[src/rtl/tmds_word_packer.sv]
// -----------------------------------------------------------------------------
// tmds_word_packer
//   Gathers PIX_PER_WORD consecutive per-channel TMDS symbols into one wide
//   transceiver word and buffers the words in a single-clock FIFO that is
//   presented first-word-fall-through on a valid/ready interface.
//   In fill_idle mode the output is always valid and underruns are filled
//   with a word made of IDLE_SYM in every slot.
//
// Ports
//   clk_pixel         pixel clock, all logic on the rising edge
//   clk_pixel_resetn  asynchronous active-low reset
//   sym_in            one symbol per channel, channel c at [c*SYM_W +: SYM_W]
//   sym_valid         sym_in valid this cycle
//   sym_sof           with sym_valid: this symbol set is slot 0 (realign)
//   fill_idle         1 = idle-fill on underrun, 0 = plain valid/ready
//   clr_stats         synchronous clear of counters and align_err
//   word_out          packed word, channel c / slot p at
//                     [(c*PIX_PER_WORD+p)*SYM_W +: SYM_W]
//   word_valid        word_out valid
//   word_ready        consumer accepts word_out
//   level             FIFO occupancy
//   overflow_cnt      dropped words, saturating
//   underflow_cnt     ready cycles with an empty FIFO, saturating
//   align_err         sticky: sof arrived with slot != 0
// -----------------------------------------------------------------------------
module tmds_word_packer #(
    parameter int unsigned      NUM_CH       = 3,
    parameter int unsigned      SYM_W        = 10,
    parameter int unsigned      PIX_PER_WORD = 2,
    parameter int unsigned      FIFO_DEPTH   = 8,
    parameter logic [SYM_W-1:0] IDLE_SYM     = 10'h354
) (
    input  logic                                   clk_pixel,
    input  logic                                   clk_pixel_resetn,
    input  logic [NUM_CH*SYM_W-1:0]                sym_in,
    input  logic                                   sym_valid,
    input  logic                                   sym_sof,
    input  logic                                   fill_idle,
    input  logic                                   clr_stats,
    output logic [NUM_CH*SYM_W*PIX_PER_WORD-1:0]   word_out,
    output logic                                   word_valid,
    input  logic                                   word_ready,
    output logic [$clog2(FIFO_DEPTH+1)-1:0]        level,
    output logic [15:0]                            overflow_cnt,
    output logic [15:0]                            underflow_cnt,
    output logic                                   align_err
);

    localparam int unsigned WW = NUM_CH * SYM_W * PIX_PER_WORD;
    localparam int unsigned PW = $clog2(FIFO_DEPTH);
    localparam int unsigned LW = $clog2(FIFO_DEPTH + 1);
    localparam int unsigned SW = (PIX_PER_WORD > 1) ? $clog2(PIX_PER_WORD) : 1;

    localparam logic [SW-1:0] LAST_SLOT = SW'(PIX_PER_WORD - 1);
    localparam logic [LW-1:0] DEPTH_L   = LW'(FIFO_DEPTH);
    localparam logic [WW-1:0] IDLE_WORD = {(NUM_CH * PIX_PER_WORD){IDLE_SYM}};

    logic [SW-1:0] slot_q, slot_d, base_slot;
    logic [WW-1:0] asm_q, asm_d;
    logic [WW-1:0] mem_q [FIFO_DEPTH];
    logic [PW-1:0] wr_ptr_q, wr_ptr_d;
    logic [PW-1:0] rd_ptr_q, rd_ptr_d;
    logic [LW-1:0] level_q, level_d;
    logic [WW-1:0] hold_q, hold_d;
    logic [15:0]   ovf_q, ovf_d;
    logic [15:0]   udf_q, udf_d;
    logic          align_q, align_d;

    logic          empty, full, pop, push_req, push_ok;
    logic [WW-1:0] head;

    // ---------------------------------------------------------------------
    // Word assembly: merge this cycle's symbols into the slot being filled.
    // A sof forces slot 0, so the partial word is simply overwritten.
    // ---------------------------------------------------------------------
    always_comb begin
        base_slot = sym_sof ? '0 : slot_q;
        asm_d     = asm_q;
        slot_d    = slot_q;
        push_req  = 1'b0;
        if (sym_valid) begin
            for (int unsigned c = 0; c < NUM_CH; c++) begin
                for (int unsigned p = 0; p < PIX_PER_WORD; p++) begin
                    if (SW'(p) == base_slot) begin
                        asm_d[(c*PIX_PER_WORD + p)*SYM_W +: SYM_W] = sym_in[c*SYM_W +: SYM_W];
                    end
                end
            end
            push_req = (base_slot == LAST_SLOT);
            slot_d   = push_req ? '0 : base_slot + 1'b1;
        end
    end

    // ---------------------------------------------------------------------
    // FIFO control. A pop on an empty FIFO is never performed, so a push
    // into an empty FIFO always lands; a full FIFO accepts a push only when
    // the head leaves in the same cycle.
    // ---------------------------------------------------------------------
    always_comb begin
        empty   = (level_q == '0);
        full    = (level_q == DEPTH_L);
        head    = mem_q[rd_ptr_q];
        pop     = word_ready && !empty;
        push_ok = push_req && (!full || pop);

        wr_ptr_d = push_ok ? wr_ptr_q + 1'b1 : wr_ptr_q;
        rd_ptr_d = pop     ? rd_ptr_q + 1'b1 : rd_ptr_q;

        level_d = level_q;
        if (push_ok && !pop) begin
            level_d = level_q + 1'b1;
        end else if (pop && !push_ok) begin
            level_d = level_q - 1'b1;
        end

        // Remember what was shown so an empty FIFO keeps presenting it.
        hold_d = empty ? hold_q : head;
    end

    // ---------------------------------------------------------------------
    // Statistics: clr_stats wins over any same-cycle increment or set.
    // ---------------------------------------------------------------------
    always_comb begin
        ovf_d   = ovf_q;
        udf_d   = udf_q;
        align_d = align_q;
        if (clr_stats) begin
            ovf_d   = '0;
            udf_d   = '0;
            align_d = 1'b0;
        end else begin
            if (push_req && !push_ok && (ovf_q != '1)) begin
                ovf_d = ovf_q + 1'b1;
            end
            if (word_ready && empty && (udf_q != '1)) begin
                udf_d = udf_q + 1'b1;
            end
            if (sym_valid && sym_sof && (slot_q != '0)) begin
                align_d = 1'b1;
            end
        end
    end

    always_ff @(posedge clk_pixel or negedge clk_pixel_resetn) begin
        if (!clk_pixel_resetn) begin
            slot_q   <= '0;
            asm_q    <= '0;
            wr_ptr_q <= '0;
            rd_ptr_q <= '0;
            level_q  <= '0;
            hold_q   <= '0;
            ovf_q    <= '0;
            udf_q    <= '0;
            align_q  <= 1'b0;
        end else begin
            slot_q   <= slot_d;
            asm_q    <= asm_d;
            wr_ptr_q <= wr_ptr_d;
            rd_ptr_q <= rd_ptr_d;
            level_q  <= level_d;
            hold_q   <= hold_d;
            ovf_q    <= ovf_d;
            udf_q    <= udf_d;
            align_q  <= align_d;
        end
    end

    // Storage needs no reset: entries are only read once written.
    always_ff @(posedge clk_pixel) begin
        if (push_ok) begin
            mem_q[wr_ptr_q] <= asm_d;
        end
    end

    // ---------------------------------------------------------------------
    // Outputs. word_out is forced to zero while reset is asserted, which
    // also masks the idle word when fill_idle is high during reset.
    // ---------------------------------------------------------------------
    always_comb begin
        word_valid = fill_idle || !empty;
        if (!clk_pixel_resetn) begin
            word_out = '0;
        end else if (!empty) begin
            word_out = head;
        end else if (fill_idle) begin
            word_out = IDLE_WORD;
        end else begin
            word_out = hold_q;
        end
    end

    assign level         = level_q;
    assign overflow_cnt  = ovf_q;
    assign underflow_cnt = udf_q;
    assign align_err     = align_q;

endmodule

[config.mk]
export PLATFORM = ihp-sg13g2
export DESIGN_NAME = tmds_word_packer
export DESIGN_NICKNAME = d
export VERILOG_FILES = /design/src/rtl/tmds_word_packer.sv
export SDC_FILE = /design/constraint.sdc
export NUM_CORES = 1
export LEC_CHECK = 0
export BUFFER_PORTS_ARGS = -buffer_cell sg13g2_buf_2
export CORE_MARGIN = 35
export CORE_UTILIZATION = 60
export CTS_CLUSTER_SIZE = 7
export DETAILED_ROUTE_END_ITERATION = 6
export PLACE_DENSITY_LB_ADDON = 0.08
export SLEW_MARGIN = 20
export SYNTH_ARGS = -nofsm -noshare
export SYNTH_HDL_FRONTEND = slang
export SYNTH_SLANG_ARGS = --single-unit
[constraint.sdc]
create_clock -name clk_pixel -period 1.75 [get_ports clk_pixel]
set_input_delay 0.175 -clock clk_pixel [delete_from_list [all_inputs] [get_ports clk_pixel]]
set_output_delay 0.175 -clock clk_pixel [all_outputs]
set_load 0.05 [all_outputs]
[ihp-sg13g2_excerpts/config.mk]
# Excerpt of ihp-sg13g2/config.mk
# A value set with ?= is a default, which the design's own settings replace.
export DONT_USE_CELLS += \
sg13g2_lgcp_1 \
sg13g2_sighold \
sg13g2_slgcp_1 \
sg13g2_dfrbp_2
export CORE_MARGIN ?= 17.5
export PLACE_DENSITY ?= 0.65
export MIN_ROUTING_LAYER    ?= Metal2
export MAX_ROUTING_LAYER    ?= Metal5
[ihp-sg13g2_excerpts/tech.lef]
# Excerpt of ihp-sg13g2/lef/sg13g2_tech.lef
LAYER Metal2
  TYPE ROUTING ;
  DIRECTION VERTICAL ;
  PITCH 0.48 ;
  WIDTH 0.20 ;
END Metal2
LAYER Metal3
  TYPE ROUTING ;
  DIRECTION HORIZONTAL ;
  PITCH 0.42 ;
  WIDTH 0.20 ;
END Metal3
LAYER Metal4
  TYPE ROUTING ;
  DIRECTION VERTICAL ;
  PITCH 0.48 ;
  WIDTH 0.20 ;
END Metal4
LAYER Metal5
  TYPE ROUTING ;
  DIRECTION HORIZONTAL ;
  PITCH 0.42 ;
  WIDTH 0.20 ;
END Metal5
# Excerpt of ihp-sg13g2/lef/sg13g2_stdcell.lef
SITE CoreSite
  CLASS CORE ;
  SIZE 0.48 BY 3.78 ;
END CoreSite
[ihp-sg13g2_excerpts/setRC.tcl]
# Excerpt of ihp-sg13g2/setRC.tcl
# kohm/um and pF/um, for estimates until the routed wires are extracted.
set_layer_rc -layer Metal2 -resistance 2.53519E-03 -capacitance 1.69121E-04
set_layer_rc -layer Metal3 -resistance 1.54329E-03 -capacitance 1.82832E-04
set_layer_rc -layer Metal4 -resistance 6.31424E-04 -capacitance 1.66454E-04
set_layer_rc -layer Metal5 -resistance 6.84051E-04 -capacitance 8.57431E-05
set_wire_rc -signal -resistance 2.07259E-03 -capacitance 1.73072E-04
set_wire_rc -clock -resistance 2.48603E-03 -capacitance 1.44812E-04
[ihp-sg13g2_excerpts/cells.lib]
/* Parts of the Liberty data used for synthesis and timing (excerpt, values as in the source). It
   holds, for a selection of cell families, the type with the most instances after synthesis of run
   1. Some cells of the worst setup path after synthesis of run 1 are included. Delay tables are
   given for some arcs of that path. Everything else is left out. */
/* ihp-sg13g2/lib/sg13g2_stdcell_typ_1p20V_25C.lib */
library (sg13g2_stdcell_typ_1p20V_25C) {
  delay_model : table_lookup;
  capacitive_load_unit (1,pf);
  leakage_power_unit : "1pW";
  time_unit : "1ns";
  voltage_unit : "1V";
  nom_temperature : 25;
  nom_voltage : 1.2;
  operating_conditions (sg13g2_stdcell_typ_1p20V_25C) {
    process : 1;
    temperature : 25;
    voltage : 1.2;
  }
  lu_table_template (TIMING_DELAY_7x7ds1) {
    variable_1 : input_net_transition;
    variable_2 : total_output_net_capacitance;
  }
  cell (sg13g2_a21oi_1) {
    area : 9.072;
    cell_leakage_power : 114.477;
    pin (Y) {
      direction : "output";
      function : "!((A1*A2)+B1)";
    }
    pin (A1) {
      direction : "input";
      capacitance : 0.00301392;
    }
    pin (A2) {
      direction : "input";
      capacitance : 0.00304949;
    }
    pin (B1) {
      direction : "input";
      capacitance : 0.00287829;
    }
  }
  cell (sg13g2_buf_4) {
    area : 14.5152;
    pin (X) {
      direction : "output";
      function : "A";
      timing () {
        related_pin : "A";
        timing_sense : positive_unate;
        timing_type : combinational;
        cell_rise (TIMING_DELAY_7x7ds1) {
          index_1 ("0.0186, 0.0966, 0.174, 0.3294, 0.6408, 1.263, 2.5074");
          index_2 ("0.001, 0.0936, 0.156, 0.2592, 0.432, 0.72, 1.2");
          values ( \
            "0.0708627, 0.146472, 0.190494, 0.262318, 0.382614, 0.582578, 0.915767", \
            "0.112562, 0.189354, 0.233147, 0.305124, 0.425221, 0.625319, 0.958699", \
            "0.142069, 0.221334, 0.264958, 0.336668, 0.456993, 0.657009, 0.989728", \
            "0.186016, 0.270647, 0.313167, 0.384914, 0.504516, 0.704125, 1.03711", \
            "0.250398, 0.343617, 0.387176, 0.458528, 0.576566, 0.774763, 1.10751", \
            "0.343592, 0.452729, 0.497676, 0.567669, 0.685707, 0.882699, 1.21466", \
            "0.476174, 0.609273, 0.659483, 0.731131, 0.84833, 1.04444, 1.3752" \
          );
        }
      }
    }
    pin (A) {
      direction : "input";
      capacitance : 0.00370215;
    }
  }
  cell (sg13g2_dfrbpq_1) {
    area : 48.9888;
    cell_leakage_power : 510.516;
    pin (Q) {
      direction : "output";
      function : "IQ";
      timing () {
        related_pin : "CLK";
        timing_sense : non_unate;
        timing_type : rising_edge;
        cell_rise (TIMING_DELAY_7x7ds1) {
          index_1 ("0.0186, 0.0966, 0.174, 0.3294, 0.6408, 1.263, 2.5074");
          index_2 ("0.001, 0.0234, 0.039, 0.0648, 0.108, 0.18, 0.3");
          values ( \
            "0.156312, 0.221556, 0.264872, 0.336742, 0.456284, 0.655461, 0.98727", \
            "0.193883, 0.259702, 0.303134, 0.374646, 0.494267, 0.693571, 1.02603", \
            "0.219552, 0.28525, 0.328671, 0.400172, 0.519756, 0.718981, 1.05283", \
            "0.258003, 0.323679, 0.367198, 0.438686, 0.558207, 0.75734, 1.0894", \
            "0.313349, 0.378983, 0.422406, 0.494019, 0.613563, 0.812697, 1.14462", \
            "0.389671, 0.455303, 0.498808, 0.570266, 0.689911, 0.889149, 1.22102", \
            "0.492522, 0.55849, 0.601935, 0.673454, 0.793027, 0.992345, 1.32417" \
          );
        }
      }
    }
    pin (CLK) {
      direction : "input";
      capacitance : 0.00276968;
    }
    pin (D) {
      direction : "input";
      capacitance : 0.00141962;
    }
    pin (RESET_B) {
      direction : "input";
      capacitance : 0.00508666;
    }
    ff (IQ,IQN) {
      clear : "RESET_B'";
      clocked_on : "CLK";
      next_state : "D";
    }
  }
  cell (sg13g2_nand2_1) {
    area : 7.2576;
    cell_leakage_power : 81.2456;
    pin (Y) {
      direction : "output";
      function : "!(A*B)";
    }
    pin (A) {
      direction : "input";
      capacitance : 0.00288593;
    }
    pin (B) {
      direction : "input";
      capacitance : 0.00297812;
    }
  }
  cell (sg13g2_nor2_1) {
    area : 7.2576;
    cell_leakage_power : 82.9235;
    pin (Y) {
      direction : "output";
      function : "!(A+B)";
    }
    pin (A) {
      direction : "input";
      capacitance : 0.00304068;
    }
    pin (B) {
      direction : "input";
      capacitance : 0.00291906;
    }
  }
  cell (sg13g2_o21ai_1) {
    area : 9.072;
    cell_leakage_power : 126.64;
    pin (Y) {
      direction : "output";
      function : "!((A1+A2)*B1)";
    }
    pin (A1) {
      direction : "input";
      capacitance : 0.00337155;
    }
    pin (A2) {
      direction : "input";
      capacitance : 0.0033406;
    }
    pin (B1) {
      direction : "input";
      capacitance : 0.00320963;
    }
  }
}
# Word-level counts from Yosys, hierarchy flattened
# Memory sizes are Yosys's and may differ from the RTL's.
# Index checks and enable logic that the tools add are counted.
[op_classes] add_sub_neg=7 n_eq_ne=3 mux=23 reduce_logical=21
[ops] cell="$mux W60" count=4
[ops] cell="$mux W16" count=4
[ops] cell="$mux W10" count=6
[ops] cell="$add A16 B1 Y16 const B" count=2
[ops] cell="$ne A16 B16 Y1 const B" count=2
[ops] cell="$logic_and A1 B1 Y1" count=10
[ops] cell="$mux W4" count=2
[ops] cell="$reduce_bool A2 Y1" count=4
[ops] cell="$mux W1" count=7
[ops] cell="$add A3 B1 Y3 const B" count=2
[ops] cell="$add A4 B1 Y4 const B" count=1
[ops] cell="$eq A4 B4 Y1 const B" count=1
[ops] cell="$logic_not A1 Y1" count=4
[ops] cell="$logic_not A4 Y1" count=1
[ops] cell="$sub A4 B1 Y4 const B" count=1
[ops] cell="$logic_or A1 B1 Y1" count=2
[ops] cell="$add A1 B1 Y1 const B" count=1
[totals] ff_bits=164 ramBits=480 input_bits=37 word_cells=64 n_memories=1
[mem_list] memory="mem_q" words=8 word_bits=60 rd=1 rd_ports_with_merged_regs=0 wr=1 line="60" text="logic [WW-1:0] mem_q [FIFO_DEPTH];"

# Longest topological paths before layout
# Gate-level depths: netlist of run 1.
[logic_depth] word_depth=10 depth_mapped=11 ltp_nobuf=5

# Least setup slack after synthesis of run 1
# OpenSTA, ideal clock, no wires.
[synth_path] path_type="flip-flop to output port" from="register level_q[2] (netlist: level[2])" to="output port word_out[42]" arrival_time_ns=1.379 required_ns=1.575 path_slack_ns=0.196 path_stages_with_launch=9 path_buffers=4 cell_sequence="dfrbpq_1 > buf_4 > nor4_2 > buf_2 > nand2b_1 > buf_2 > buf_2 > o21ai_1 > nor2_1"
[synth_between] elab_chain_cells=3
[synth_rtl] item="start: declaration" line="63" text="logic [LW-1:0] level_q, level_d;"
[synth_rtl] item="start signal: assignment" line="160" text="level_q <= level_d;"
[synth_rtl] item="$logic_not A4 Y1" line="100" text="empty = (level_q == '0);"
[synth_rtl] item="$mux W60" line="183" text="end else if (!empty) begin"
[synth_rtl] item="$mux W60" line="181" text="if (!clk_pixel_resetn) begin"
[synth_rtl] item="end: declaration" line="40" text="output logic [NUM_CH*SYM_W*PIX_PER_WORD-1:0] word_out,"
# Every way passes these cells.

# Worst setup path after layout of run 1
[layout_path] from="register rd_ptr_q[0]" to="output port word_out[29]"
[layout_between] elab_chain_cells=3
[layout_rtl] item="start: declaration" line="62" text="logic [PW-1:0] rd_ptr_q, rd_ptr_d;"
[layout_rtl] item="start signal: assignment" line="159" text="rd_ptr_q <= rd_ptr_d;"
[layout_rtl] item="$mem_v2 Z8 W60"
[layout_rtl] item="$mux W60" line="183"
[layout_rtl] item="$mux W60" line="181"
# Every way passes these cells.

# Cells and area after synthesis of run 1, for the excerpt's cell types
[synth_cell_usage] lib_cell="dfrbpq_1" count=644 area_um2=31548.8
[synth_cell_usage] lib_cell="a21oi_1" count=405 area_um2=3674.2
[synth_cell_usage] lib_cell="nor2_1" count=395 area_um2=2866.8
[synth_cell_usage] lib_cell="o21ai_1" count=219 area_um2=1986.8
[synth_cell_usage] lib_cell="nand2_1" count=198 area_um2=1437.0
[synth_cell_usage] lib_cell="buf_4" count=71 area_um2=1030.6
[synth_cell_usage] lib_cell="other types (28)" count=778 area_um2=11567.5
[synth_cell_usage] lib_cell="total" count=2710 area_um2=54111.5

# Slew, load and delay along the worst setup path after synthesis of run 1
# OpenSTA, ideal clock, no wires.
[synth_path_start] path_type="flip-flop to output port" launch_clk_at_ns=0.0000
[synth_arcs] lib_cell="dfrbpq_1" pins="CLK->Q" edge_in_out="rise->rise" in_slew_ns=0.0000 fanout=3 load_cap_pF=0.0561 cell_delay_ns=0.3035
[synth_arcs] lib_cell="buf_4" pins="A->X" edge_in_out="rise->rise" in_slew_ns=0.2343 fanout=10 load_cap_pF=0.0332 cell_delay_ns=0.1874
[synth_arcs] lib_cell="nor4_2" pins="C->Y" edge_in_out="rise->fall" in_slew_ns=0.0581 fanout=2 load_cap_pF=0.0055 cell_delay_ns=0.0482
[synth_arcs] lib_cell="buf_2" pins="A->X" edge_in_out="fall->fall" in_slew_ns=0.0311 fanout=10 load_cap_pF=0.0249 cell_delay_ns=0.0991
[synth_arcs] lib_cell="nand2b_1" pins="B->Y" edge_in_out="fall->rise" in_slew_ns=0.0506 fanout=1 load_cap_pF=0.0027 cell_delay_ns=0.0422
[synth_arcs] lib_cell="buf_2" pins="A->X" edge_in_out="rise->rise" in_slew_ns=0.0319 fanout=5 load_cap_pF=0.0173 cell_delay_ns=0.0874
[synth_arcs] lib_cell="buf_2" pins="A->X" edge_in_out="rise->rise" in_slew_ns=0.0470 fanout=10 load_cap_pF=0.0818 cell_delay_ns=0.1892
[synth_arcs] lib_cell="o21ai_1" pins="A2->Y" edge_in_out="rise->fall" in_slew_ns=0.1747 fanout=1 load_cap_pF=0.0028 cell_delay_ns=0.0854
[synth_arcs] lib_cell="nor2_1" pins="B->Y" edge_in_out="fall->rise" in_slew_ns=0.0511 fanout=1 load_cap_pF=0.0500 cell_delay_ns=0.3360
[synth_capture] arrival_time_ns=1.3785 required_ns=1.5750 path_slack_ns=0.1965

==> impl_metrics.env, run 1 <==
export IMPL_ant_nets=0
export IMPL_fin_crit_sh_pct=98.3
export IMPL_finalCriticalPeriod_ns=1.72
export IMPL_syn_inst=2710
export IMPL_synthToLayoutAreaGrowth_pct=23.6
export IMPL_critical_path_startpoint_type="flop"
export IMPL_max_stage_delay_ns=0.25
export IMPL_grt_usage_pct=9.73
export IMPL_synth_seq_cells=644
export IMPL_path_class="reg -> out"
export IMPL_cpMaxStageDelayCell="dfrbpq_2"
export IMPL_insertion_delay_ns=0.34
export IMPL_drv_fanout=1
export IMPL_die_area_mm2=0.137
export IMPL_seq_area_frac_synth_pct=58.3
export IMPL_violations="fanout limit"
export IMPL_crit_chain="buf_16 > buf_1 > mux4_1 > mux2_2 > nor2_1 > nor2_1 > buf_4"
export IMPL_total_power_uw=62300
export IMPL_numPortBuffers=134
export IMPL_h_tree_depth=4
export IMPL_post_place_ws_ns=0.0598
export IMPL_rsz0062_at_grt="true"
export IMPL_cp_end_kind="output pin"
export IMPL_rows=78
export IMPL_routed_wl_metal3_mm=47.2
export IMPL_fmax_mhz=581
export IMPL_grt_pass1_vias=21877
export IMPL_crit_arrival_ns=1.55
export IMPL_grt_pass1_wl_mm=159
export IMPL_synthesis_area_mm2=0.0541
export IMPL_die_x_um=370
export IMPL_tightest_slew_ns=0.403
export IMPL_dr_wl_metal4_mm=2.49
export IMPL_path_max_fanout=7
export IMPL_relSlewSlack_pct=83.9
export IMPL_fin_cells=3616
export IMPL_final_area_mm2=0.0669
export IMPL_nNetsFinal=3651
export IMPL_layout_commonest_cell="dfrbpq_1"
export IMPL_tap_cell_count=0
export IMPL_place_gp_congestion=0.506
export IMPL_vias=21600
export IMPL_hold_class="in -> reg"
export IMPL_cts_root_buf="buf_16"
export IMPL_numCtsBuffers=109
export IMPL_antenna_found_initial=0
export IMPL_die_y_um=370
export IMPL_path_delay_family="multiplexers"
export IMPL_post_dp_hpwl_mm=79.6
export IMPL_synth_cell_types=34
export IMPL_grt_max_degree=17
export IMPL_place_area_mm2=0.0596
export IMPL_slew_violations=0
export IMPL_worst_slack_ns=0.0294
export IMPL_critPathRequiredTime_ns=1.57
export IMPL_critPathBufInv=3
export IMPL_clock_skew_ns=0.00860
export IMPL_cts_sinks=644
export IMPL_core_area_mm2=0.0885
export IMPL_maxCapViolations=0
export IMPL_ir_drop_v=0.0143
export IMPL_dr_pass1_iters=4
export IMPL_cts_tree="built"
export IMPL_grt_ovfl_total=0
export IMPL_wl_metal2_mm=56.8
export IMPL_cpMostUsedCell="nor2_1"
export IMPL_final_cell_mix="dfrbpq_1, tiehi, a21oi_1"
export IMPL_nFillCells=3482
export IMPL_syn_avg_cell_area_um2=20.0
export IMPL_vias_per_cell=5.97
export IMPL_clk_path_buf_depth=3
export IMPL_placed_cells=3464
export IMPL_wl_per_cell_um=29.5
export IMPL_drt_iter0_drc=921
export IMPL_path_clk_slew_ns=0.02
export IMPL_status="complete, but fails checks"
export IMPL_antennaDiodeCount=0
export IMPL_cellPowerDensity_mw_per_mm2=931
export IMPL_drive_gt1_share_pct=14.4
export IMPL_power_leakage_uw=1.90
export IMPL_start_util_pct=61.2
export IMPL_hold_violations=0
export IMPL_yosysWarnings=1
export IMPL_routed_wl_mm=107
export IMPL_pin_count=135
export IMPL_drc=0
export IMPL_finalSetupViolations=0
metal layers:
metal	track usage, %	part of all wire (%)
Metal3	16.0	44
Metal5	0	0.047
Metal2	23.4	53
Metal4	0.200	2.3
through the flow:
step	util, %	hold slack (ns)	setup TNS (ns)
4_1_cts	74.0	0.000509	-0.139
5_1_grt	75.6	0.00477	-1.85
6_report	75.6	0.0569	0
3_5_place_dp	67.4	0.276	0
3_3_place_gp	67.4	0.271	0
2_1_floorplan	-	0.262	0
sequential cells by signal (all words and copies together) (netlist names):
| name | count |
|---|---|
| align_err | 1 |
| asm_q | 60 |
| hold_q | 60 |
| level | 4 |
| mem_q | 480 |
| overflow_cnt | 16 |
| rd_ptr_q | 3 |
| slot_q | 1 |
| underflow_cnt | 16 |
| wr_ptr_q | 3 |
worst paths after layout:
path	startpoint	endpoint	slack, ns	depth (start not counted)
min	sym_in[0]	asm_q[10]	0.06	3
min reg2reg	mem_q[5][56]	mem_q[5][56]	0.28	2
min in group asynchronous	clk_pixel_resetn	hold_q[26]	0.27	3
max in group asynchronous	clk_pixel_resetn	asm_q[40]	0.76	5
max reg2reg	level[0]	mem_q[6][11]	0.14	10
max	rd_ptr_q[0]	word_out[29]	0.03	7
cell usage after synthesis:
library cell / number / area, um^2
buf_2: 74 / 671
a22oi_1: 30 / 325
or2_1: 2 / 18.1
nor4_1: 7 / 76.2
dfrbpq_1: 644 / 31500
nand4_1: 11 / 120
buf_1: 111 / 806
xnor2_1: 18 / 261
tiehi: 1 / 7.26
nor2_1: 395 / 2870
or3_1: 7 / 88.9
buf_4: 71 / 1030
mux2_1: 96 / 1740
nor4_2: 10 / 218
nor3_1: 12 / 109
buf_8: 28 / 660
nand3_1: 14 / 127
a21oi_1: 405 / 3670
nand2b_1: 6 / 54.4
a21o_1: 4 / 50.8
and3_1: 3 / 38.1
and2_1: 67 / 608
nor2b_1: 6 / 54.4
a221oi_1: 2 / 29.0
and4_1: 4 / 58.1
nand2_1: 198 / 1440
nor2_2: 1 / 10.9
mux4_1: 120 / 4570
nand3b_1: 1 / 12.7
o21ai_1: 219 / 1990
inv_1: 136 / 740
or4_1: 1 / 14.5
nor3_2: 4 / 65.3
xor2_1: 2 / 29.0
cells by family after synthesis:
kind of cell / share of synthesized area, %
buf+inv: 7.22
mux: 11.7
xor+xnor: 0.536
other cells: 0.0134
compound gates: 11.2
simple gates: 11.0
flops: 58.3
worst reg2reg max path, stage by stage, from the launching register on:
cell and delay [ns]:
dfrbpq_1 0.18, buf_1 0.15, or2_2 0.16, nor3_1 0.05, buf_2 0.13, nor4_2 0.27
buf_8 0.17, buf_2 0.15, buf_8 0.12, nor2_1 0.04, a21oi_1 0.07
timing repair:
item / 4_1_cts / 5_1_grt
setup buffers: 1 / 38
pin swaps: 11 / 46
gates resized for setup: 139 / 160
endpoints found under the hold margin: 4 / 1
hold buffers: 1 / 1
setup endpoints to repair: 60 / 110
cell type report:
cell class,count,area (um^2),share of cell area [%]
clock buffers,113,5130,7.66
repair buffers,598,7140,10.7
multi-input cells,1645,18800,28.2
tie cells,480,3480,5.21
inverters,136,755,1.13
flip-flops and latches,644,31600,47.2
report_power, final:
part,switching [uW],internal [uW]
Combinational,8740,9490
Clock,4470,9360
Sequential,2030,28200
No activity file was read; power rests on OpenSTA's default activity.
==> run 2, diff against run 1 <==
==> constraint.sdc (replaced) <==
create_clock -name clk_pixel -period 1.95 [get_ports clk_pixel]
set_input_delay 0.195 -clock clk_pixel [delete_from_list [all_inputs] [get_ports clk_pixel]]
set_output_delay 0.195 -clock clk_pixel [all_outputs]
set_load 0.05 [all_outputs]
==> run 2 against run 1 <==
Net effect: the flow still finishes with violations (fanout limit); critical endpoint is now word_out[23]; sequential share of layout area up 1.6 points; critical path type unchanged; utilization down 2.5 points; wire length down 3.0%; sequential power down 10%; cell area down 3.3%; largest power group unchanged; via count down 0.75%; cell count down 1.1%; largest cell class unchanged.
==> impl_metrics.env, run 2 (synthesized netlist as in run 1, its figures left out) <==
export IMPL_start_util_pct=61.2
export IMPL_post_route_util_pct=73.1
export IMPL_core_area_mm2=0.0885
export IMPL_relSlewSlack_pct=81.9
export IMPL_drive_gt1_share_pct=10.7
export IMPL_h_tree_depth=4
export IMPL_grt_ovfl_total=0
export IMPL_slew_violations=0
export IMPL_regToRegSetupSlack_ns=0.15
export IMPL_dr_pass1_iters=4
export IMPL_critPathRequiredTime_ns=1.75
export IMPL_insertion_delay_ns=0.34
export IMPL_numPortBuffers=134
export IMPL_grt_max_degree=17
export IMPL_path_clk_slew_ns=0.02
export IMPL_hold_violations=0
export IMPL_hold_class="in -> reg"
export IMPL_r2r_start="level[3]"
export IMPL_routed_wl_metal3_mm=46.2
export IMPL_dr_wl_metal4_mm=2.07
export IMPL_vias=21438
export IMPL_numCtsBuffers=109
export IMPL_path_class="reg -> out"
export IMPL_wl_per_cell_um=28.9
export IMPL_clock_power_share_pct=23.1
export IMPL_final_cell_mix="dfrbpq_1, tiehi, a21oi_1"
export IMPL_vias_per_cell=6.00
export IMPL_tap_cell_count=0
export IMPL_die_area_mm2=0.137
export IMPL_critPathBufInv=4
export IMPL_nNetsFinal=3610
export IMPL_cpMaxStageDelayCell="mux4_1"
export IMPL_reg_largest_list="mem_q: 480 flops, asm_q: 60 flops, hold_q: 60 flops"
export IMPL_post_dp_hpwl_mm=78.4
export IMPL_place_gp_congestion=0.510
export IMPL_drc=0
export IMPL_highest_layer="Metal5"
export IMPL_power_leakage_uw=1.97
export IMPL_rsz0062_at_grt="true"
export IMPL_p_sw_uw=13100
export IMPL_max_stage_delay_ns=0.26
export IMPL_grt_usage_pct=9.64
export IMPL_status="complete, but fails checks"
export IMPL_cp_end_kind="output pin"
export IMPL_path_delay_family="buffers and inverters"
export IMPL_fin_hold_ws_ns=0.0718
export IMPL_antennaDiodeCount=0
export IMPL_swShare_pct=24.4
export IMPL_cts_tree="built"
export IMPL_crit_arrival_ns=1.64
export IMPL_largest_register_ffs=480
export IMPL_finalSetupViolations=0
export IMPL_drt_iter0_drc=999
export IMPL_die_x_um=370
export IMPL_tightest_slew_ns=0.454
export IMPL_layout_commonest_cell="dfrbpq_1"
export IMPL_grt_pass1_vias=22291
export IMPL_hp_start="sym_in[15]"
export IMPL_rows=78
export IMPL_ant_nets=0
export IMPL_cts_sinks=644
export IMPL_p_int_uw=40600
export IMPL_total_power_uw=53700
export IMPL_finalCriticalPeriod_ns=1.84
export IMPL_maxCapViolations=0
export IMPL_critical_path_startpoint_type="flop"
export IMPL_clk_path_buf_depth=3
export IMPL_crit_chain="buf_8 > buf_4 > mux4_1 > mux2_1 > a22oi_1 > inv_1 > buf_2"
export IMPL_pin_count=135
export IMPL_antenna_found_initial=0
export IMPL_wl_metal2_mm=55.2
export IMPL_routed_wl_mm=103
export IMPL_seq_power_share_pct=50.4
export IMPL_ir_drop_v=0.0204
export IMPL_grt_pass1_wl_mm=158
export IMPL_clock_skew_ns=0.0121
export IMPL_combPwrFrac_pct=26.5
export IMPL_drv_fanout=1
export IMPL_synthToLayoutAreaGrowth_pct=19.6
export IMPL_cellPowerDensity_mw_per_mm2=830
export IMPL_cts_root_buf="buf_16"
export IMPL_crit_start="rd_ptr_q[0]"
export IMPL_largest_register="mem_q"
export IMPL_path_max_fanout=8
export IMPL_die_y_um=370
export IMPL_fin_crit_sh_pct=94.1
export IMPL_fmax_mhz=545
export IMPL_violations="fanout limit"
## run 2: cell type report
class                      instances  area [um^2]
clock buffer                     113         5130
fill                            3674        23800
inverter                         136          740
multi-input combinational       1645        18700
sequential                       644        31600
tie                              480         3480
timing repair buffer             557         5130
## run 2: worst reg2reg max path, stage delays in order, from the launching register on
cell	delay [ns]
dfrbpq_1	0.18
buf_1	0.15
nand2b_1	0.11
nor3_1	0.07
buf_1	0.16
nor4_2	0.34
buf_1	0.28
buf_1	0.22
nor2_1	0.07
a21oi_1	0.07
## run 2: what timing repair did
item | 4_1_cts | 5_1_grt
endpoints found under the hold margin | 4 | 1
setup endpoints to repair | 57 | 40
pin swaps | 3 | 9
setup buffers | 1 | 1
hold buffers | 1 | 1
gates resized for setup | 35 | 27
## run 2: per-stage QoR
step	instance area, um^2	std cells	setup slack [ns]	setup TNS (ns)
floorplan	57600	3189	0.376	0
global placement	59200	3458	0.162	0
detailed placement	59200	3458	0.153	0
CTS	64500	3573	0.00200	0
global route	64700	3575	-0.00881	-0.0204
finish	64700	3575	0.115	0
## run 2: path summary, 6_finish.rpt
path / endpoint / cells after the start
worst max-delay path: word_out[23] / 7
worst min-delay path: asm_q[35] / 3
worst max register to register: mem_q[4][52] / 9
worst min register to register: mem_q[7][37] / 2
max in group asynchronous: asm_q[29] / 6
min in group asynchronous: overflow_cnt[2] / 2
## run 2: power by group through the flow
stage          registers (uW)  logic (uW)  clock network, uW
5_1_grt                 27400       15500              12900
3_3_place_gp            27000       13500                  0
6_report                27100       14200              12400
3_5_place_dp            27200       13900                  0
4_1_cts                 27100       14200              12500
2_1_floorplan           26600       10600                  0
## run 2: metal layers
| metal | up-vias | GRT usage (%) |
|---|---|---|
| Metal5 | - | 0 |
| Metal4 | 2 | 0.0999 |
| Metal3 | 317 | 15.8 |
| Metal2 | 10026 | 23.3 |
| Metal1 | 11093 | - |
==> run 3, diff against run 2 <==
--- a/config.mk
+++ b/config.mk
@@ -5,6 +5,7 @@
 export SDC_FILE = /design/constraint.sdc
 export NUM_CORES = 1
 export LEC_CHECK = 0
+export ABC_AREA = 1
 export BUFFER_PORTS_ARGS = -buffer_cell sg13g2_buf_2
 export CORE_MARGIN = 35
 export CORE_UTILIZATION = 60
==> run 3 against run 2 <==
Net effect: the run ends with fanout limit, setup timing unresolved; clock skew decreased by 0.0017 ns; first-iteration DRC count increased by 30%; critical path depth increased by 11; sequential power about the same; wire length increased by 6.8%; via count increased by 6.8%; area after synthesis decreased by 1.1%; register-to-register slack got worse by 0.15 ns; count of clock-buffer cells in the layout unchanged; global-route usage increased by 0.58 points; combinational power about the same; non-clock buffer count increased by 45; critical path type is now reg -> reg; highest routed layer unchanged.
==> impl_metrics.env, run 3 <==
export IMPL_status="complete, but fails checks"
export IMPL_violations="fanout limit, setup timing"
export IMPL_wl_per_cell_um=28.9
export IMPL_path_class="reg -> reg"
export IMPL_dr_pass1_iters=5
export IMPL_h_tree_depth=4
export IMPL_finalSetupViolations=1
export IMPL_grt_busiest_layer="Metal2"
export IMPL_rsz0062_at_grt="true"
export IMPL_nNetsFinal=3858
export IMPL_cp_end_kind="flop"
export IMPL_maxCapViolations=0
export IMPL_reg_largest_list="mem_q: 480 flops, asm_q: 60 flops, hold_q: 60 flops"
export IMPL_drv_fanout=1
export IMPL_critPathRequiredTime_ns=2.17
export IMPL_pin_count=135
export IMPL_hold_violations=0
export IMPL_hold_class="in -> reg"
export IMPL_ys_flop_type="dfrbpq_1"
export IMPL_numPortBuffers=134
export IMPL_grt_usage_pct=10.2
export IMPL_insertion_delay_ns=0.35
export IMPL_antennaDiodeCount=0
export IMPL_syn_inst=2893
export IMPL_power_leakage_uw=1.85
export IMPL_ant_nets=0
export IMPL_p_int_uw=40200
export IMPL_cts_tree="built"
export IMPL_crit_chain="buf_8 > buf_4 > buf_8 > buf_4 > a21oi_1 > o21ai_1 > nand3_1 > nand3_1 > buf_1 > buf_1 > buf_1 > buf_1 > buf_1 > buf_1 > buf_1 > buf_1 > buf_1 > o21ai_1"
export IMPL_seq_power_share_pct=50.4
export IMPL_largest_register="mem_q"
export IMPL_die_area_mm2=0.136
export IMPL_cts_root_buf="buf_16"
export IMPL_numCtsBuffers=109
export IMPL_grt_pass1_wl_mm=167
export IMPL_tap_cell_count=0
export IMPL_swShare_pct=25.8
export IMPL_drt_iter0_drc=1303
export IMPL_die_y_um=369
export IMPL_worst_slack_ns=-0.00116
export IMPL_ir_drop_v=0.0146
export IMPL_clock_skew_ns=0.0103
export IMPL_grt_pass1_vias=23339
export IMPL_post_dp_hpwl_mm=81.6
export IMPL_clk_path_buf_depth=3
export IMPL_critical_path_startpoint_type="flop"
export IMPL_drc=0
export IMPL_synth_top_area_share_pct=58.9
export IMPL_cts_sinks=644
export IMPL_path_max_fanout=8
export IMPL_yosys_cell_count_top_type="dfrbpq_1"
export IMPL_seq_area_frac_synth_pct=58.9
export IMPL_yosysWarnings=1
export IMPL_finalCriticalPeriod_ns=1.95
export IMPL_die_x_um=369
export IMPL_cpMaxStageDelayCell="dfrbpq_2"
export IMPL_path_clk_slew_ns=0.02
export IMPL_critPathBufInv=13
export IMPL_rows=78
export IMPL_synthTopCellsByArea="dfrbpq_1, mux2_1, o21ai_1"
export IMPL_cellPowerDensity_mw_per_mm2=811
export IMPL_fin_crit_sh_pct=100
export IMPL_vias=22888
export IMPL_grt_ovfl_total=0
export IMPL_final_cell_mix="dfrbpq_1, tiehi, mux2_1"
export IMPL_drive_gt1_share_pct=14.0
export IMPL_synthToLayoutAreaGrowth_pct=24.9
export IMPL_max_stage_delay_ns=0.26
export IMPL_fin_hold_ws_ns=0.0519
export IMPL_clock_power_share_pct=23.0
export IMPL_synth_cell_types=24
export IMPL_synth_top_cells_by_count="dfrbpq_1, mux2_1, o21ai_1"
export IMPL_start_util_pct=60.8
export IMPL_core_area_mm2=0.0880
export IMPL_vias_per_cell=5.99
export IMPL_slew_violations=0
export IMPL_tightest_slew_ns=0.310
export IMPL_grt_max_degree=17
export IMPL_grtUsagemetal4_pct=0.299
export IMPL_synth_seq_cells=644
export IMPL_combPwrFrac_pct=26.6
export IMPL_metal2_usage_pct=25.1
export IMPL_layout_commonest_cell="dfrbpq_1"
export IMPL_cpMostUsedCell="buf_1"
export IMPL_place_gp_congestion=0.513
export IMPL_yosys_area_top_type="dfrbpq_1"
export IMPL_syn_avg_cell_area_um2=18.5
export IMPL_use_metal3_pct=16.3
export IMPL_path_delay_family="buffers and inverters"
export IMPL_relSlewSlack_pct=87.7
export IMPL_p_sw_uw=14000
export IMPL_finalSetupTns_ns=-0.00116
export IMPL_synthesis_area_mm2=0.0535
export IMPL_largest_register_ffs=480
export IMPL_routed_wl_mm=110
export IMPL_fmax_mhz=513
export IMPL_antenna_found_initial=0
export IMPL_crit_arrival_ns=2.17
run 3: worst register-to-register path: stages, from the launching register on:
cell and delay [ns]:
dfrbpq_2 0.26, buf_8 0.11, buf_4 0.13, buf_8 0.11, buf_4 0.11, a21oi_1 0.07
o21ai_1 0.05, nand3_1 0.13, nand3_1 0.13, buf_1 0.10, buf_1 0.07, buf_1 0.07
buf_1 0.07, buf_1 0.07, buf_1 0.07, buf_1 0.07, buf_1 0.07, buf_1 0.10
o21ai_1 0.07
run 3: metal layers:
metal | up-vias | wire, um
Metal5 | - | 49
Metal2 | 10623 | 58900
Metal3 | 604 | 47500
Metal1 | 11657 | -
Metal4 | 4 | 4060
run 3: layout make-up:
class | count | area, um^2
clock buffers | 113 | 5130
fillers | 3521 | 21200
inverters | 261 | 1450
multi-input cells | 1723 | 18800
flip-flops and latches | 644 | 31600
tie cells | 480 | 3480
repair buffers | 602 | 6420
run 3: path summary, 6_finish.rpt:
check / depth (start not counted) / endpoint / from / slack, ns
worst min-delay path: 3 / asm_q[17] / sym_in[7] / 0.05
min in group asynchronous: 1 / overflow_cnt[13] / clk_pixel_resetn / 0.22
worst min register to register: 2 / hold_q[42] / hold_q[42] / 0.29
max in group asynchronous: 5 / hold_q[15] / clk_pixel_resetn / 0.76
worst max register to register: 18 / hold_q[43] / rd_ptr_q[0] / -0.001
worst max-delay path: 18 / hold_q[43] / rd_ptr_q[0] / -0.001
run 3: per-stage QoR:
stage | worst slack [ns] | util [%] | total power [uW] | cell area, um^2 | instances
2_1_floorplan | 0.163 | - | 35300 | 57000 | 3372
6_report | -0.00116 | 75.9 | 54200 | 66800 | 3823
5_1_grt | -0.120 | 75.9 | 56500 | 66800 | 3823
4_1_cts | -0.00600 | 74.4 | 52900 | 65500 | 3773
3_5_place_dp | 0.0702 | 67.9 | 39900 | 59800 | 3651
3_3_place_gp | 0.0991 | 67.9 | 39400 | 59800 | 3651
run 3: power by group through the flow:
stage | clock network (uW) | registers [uW] | logic, uW
detailed placement | 0 | 27400 | 12400
CTS | 12500 | 27300 | 13100
floorplan | 0 | 26800 | 8490
global route | 12900 | 27700 | 15800
finish | 12500 | 27300 | 14400
global placement | 0 | 27200 | 12200
run 3: repair_timing:
action | CTS | global route
endpoints found under the hold margin | 3 | 1
endpoints found under the setup margin | 61 | 222
pin swaps | 7 | 36
hold buffers | 3 | 1
gates resized for setup | 113 | 170
setup buffers | 6 | 50
run 3: logic make-up after synthesis:
family,count (synthesis),share of synthesized area (%)
AO/OA/AOI/OAI,718,12.5
flip-flops,644,58.9
AND/OR/NAND/NOR,629,9.42
buffers and inverters,525,6.46
multiplexers,368,12.5
XOR/XNOR,8,0.217
other,1,0.0136
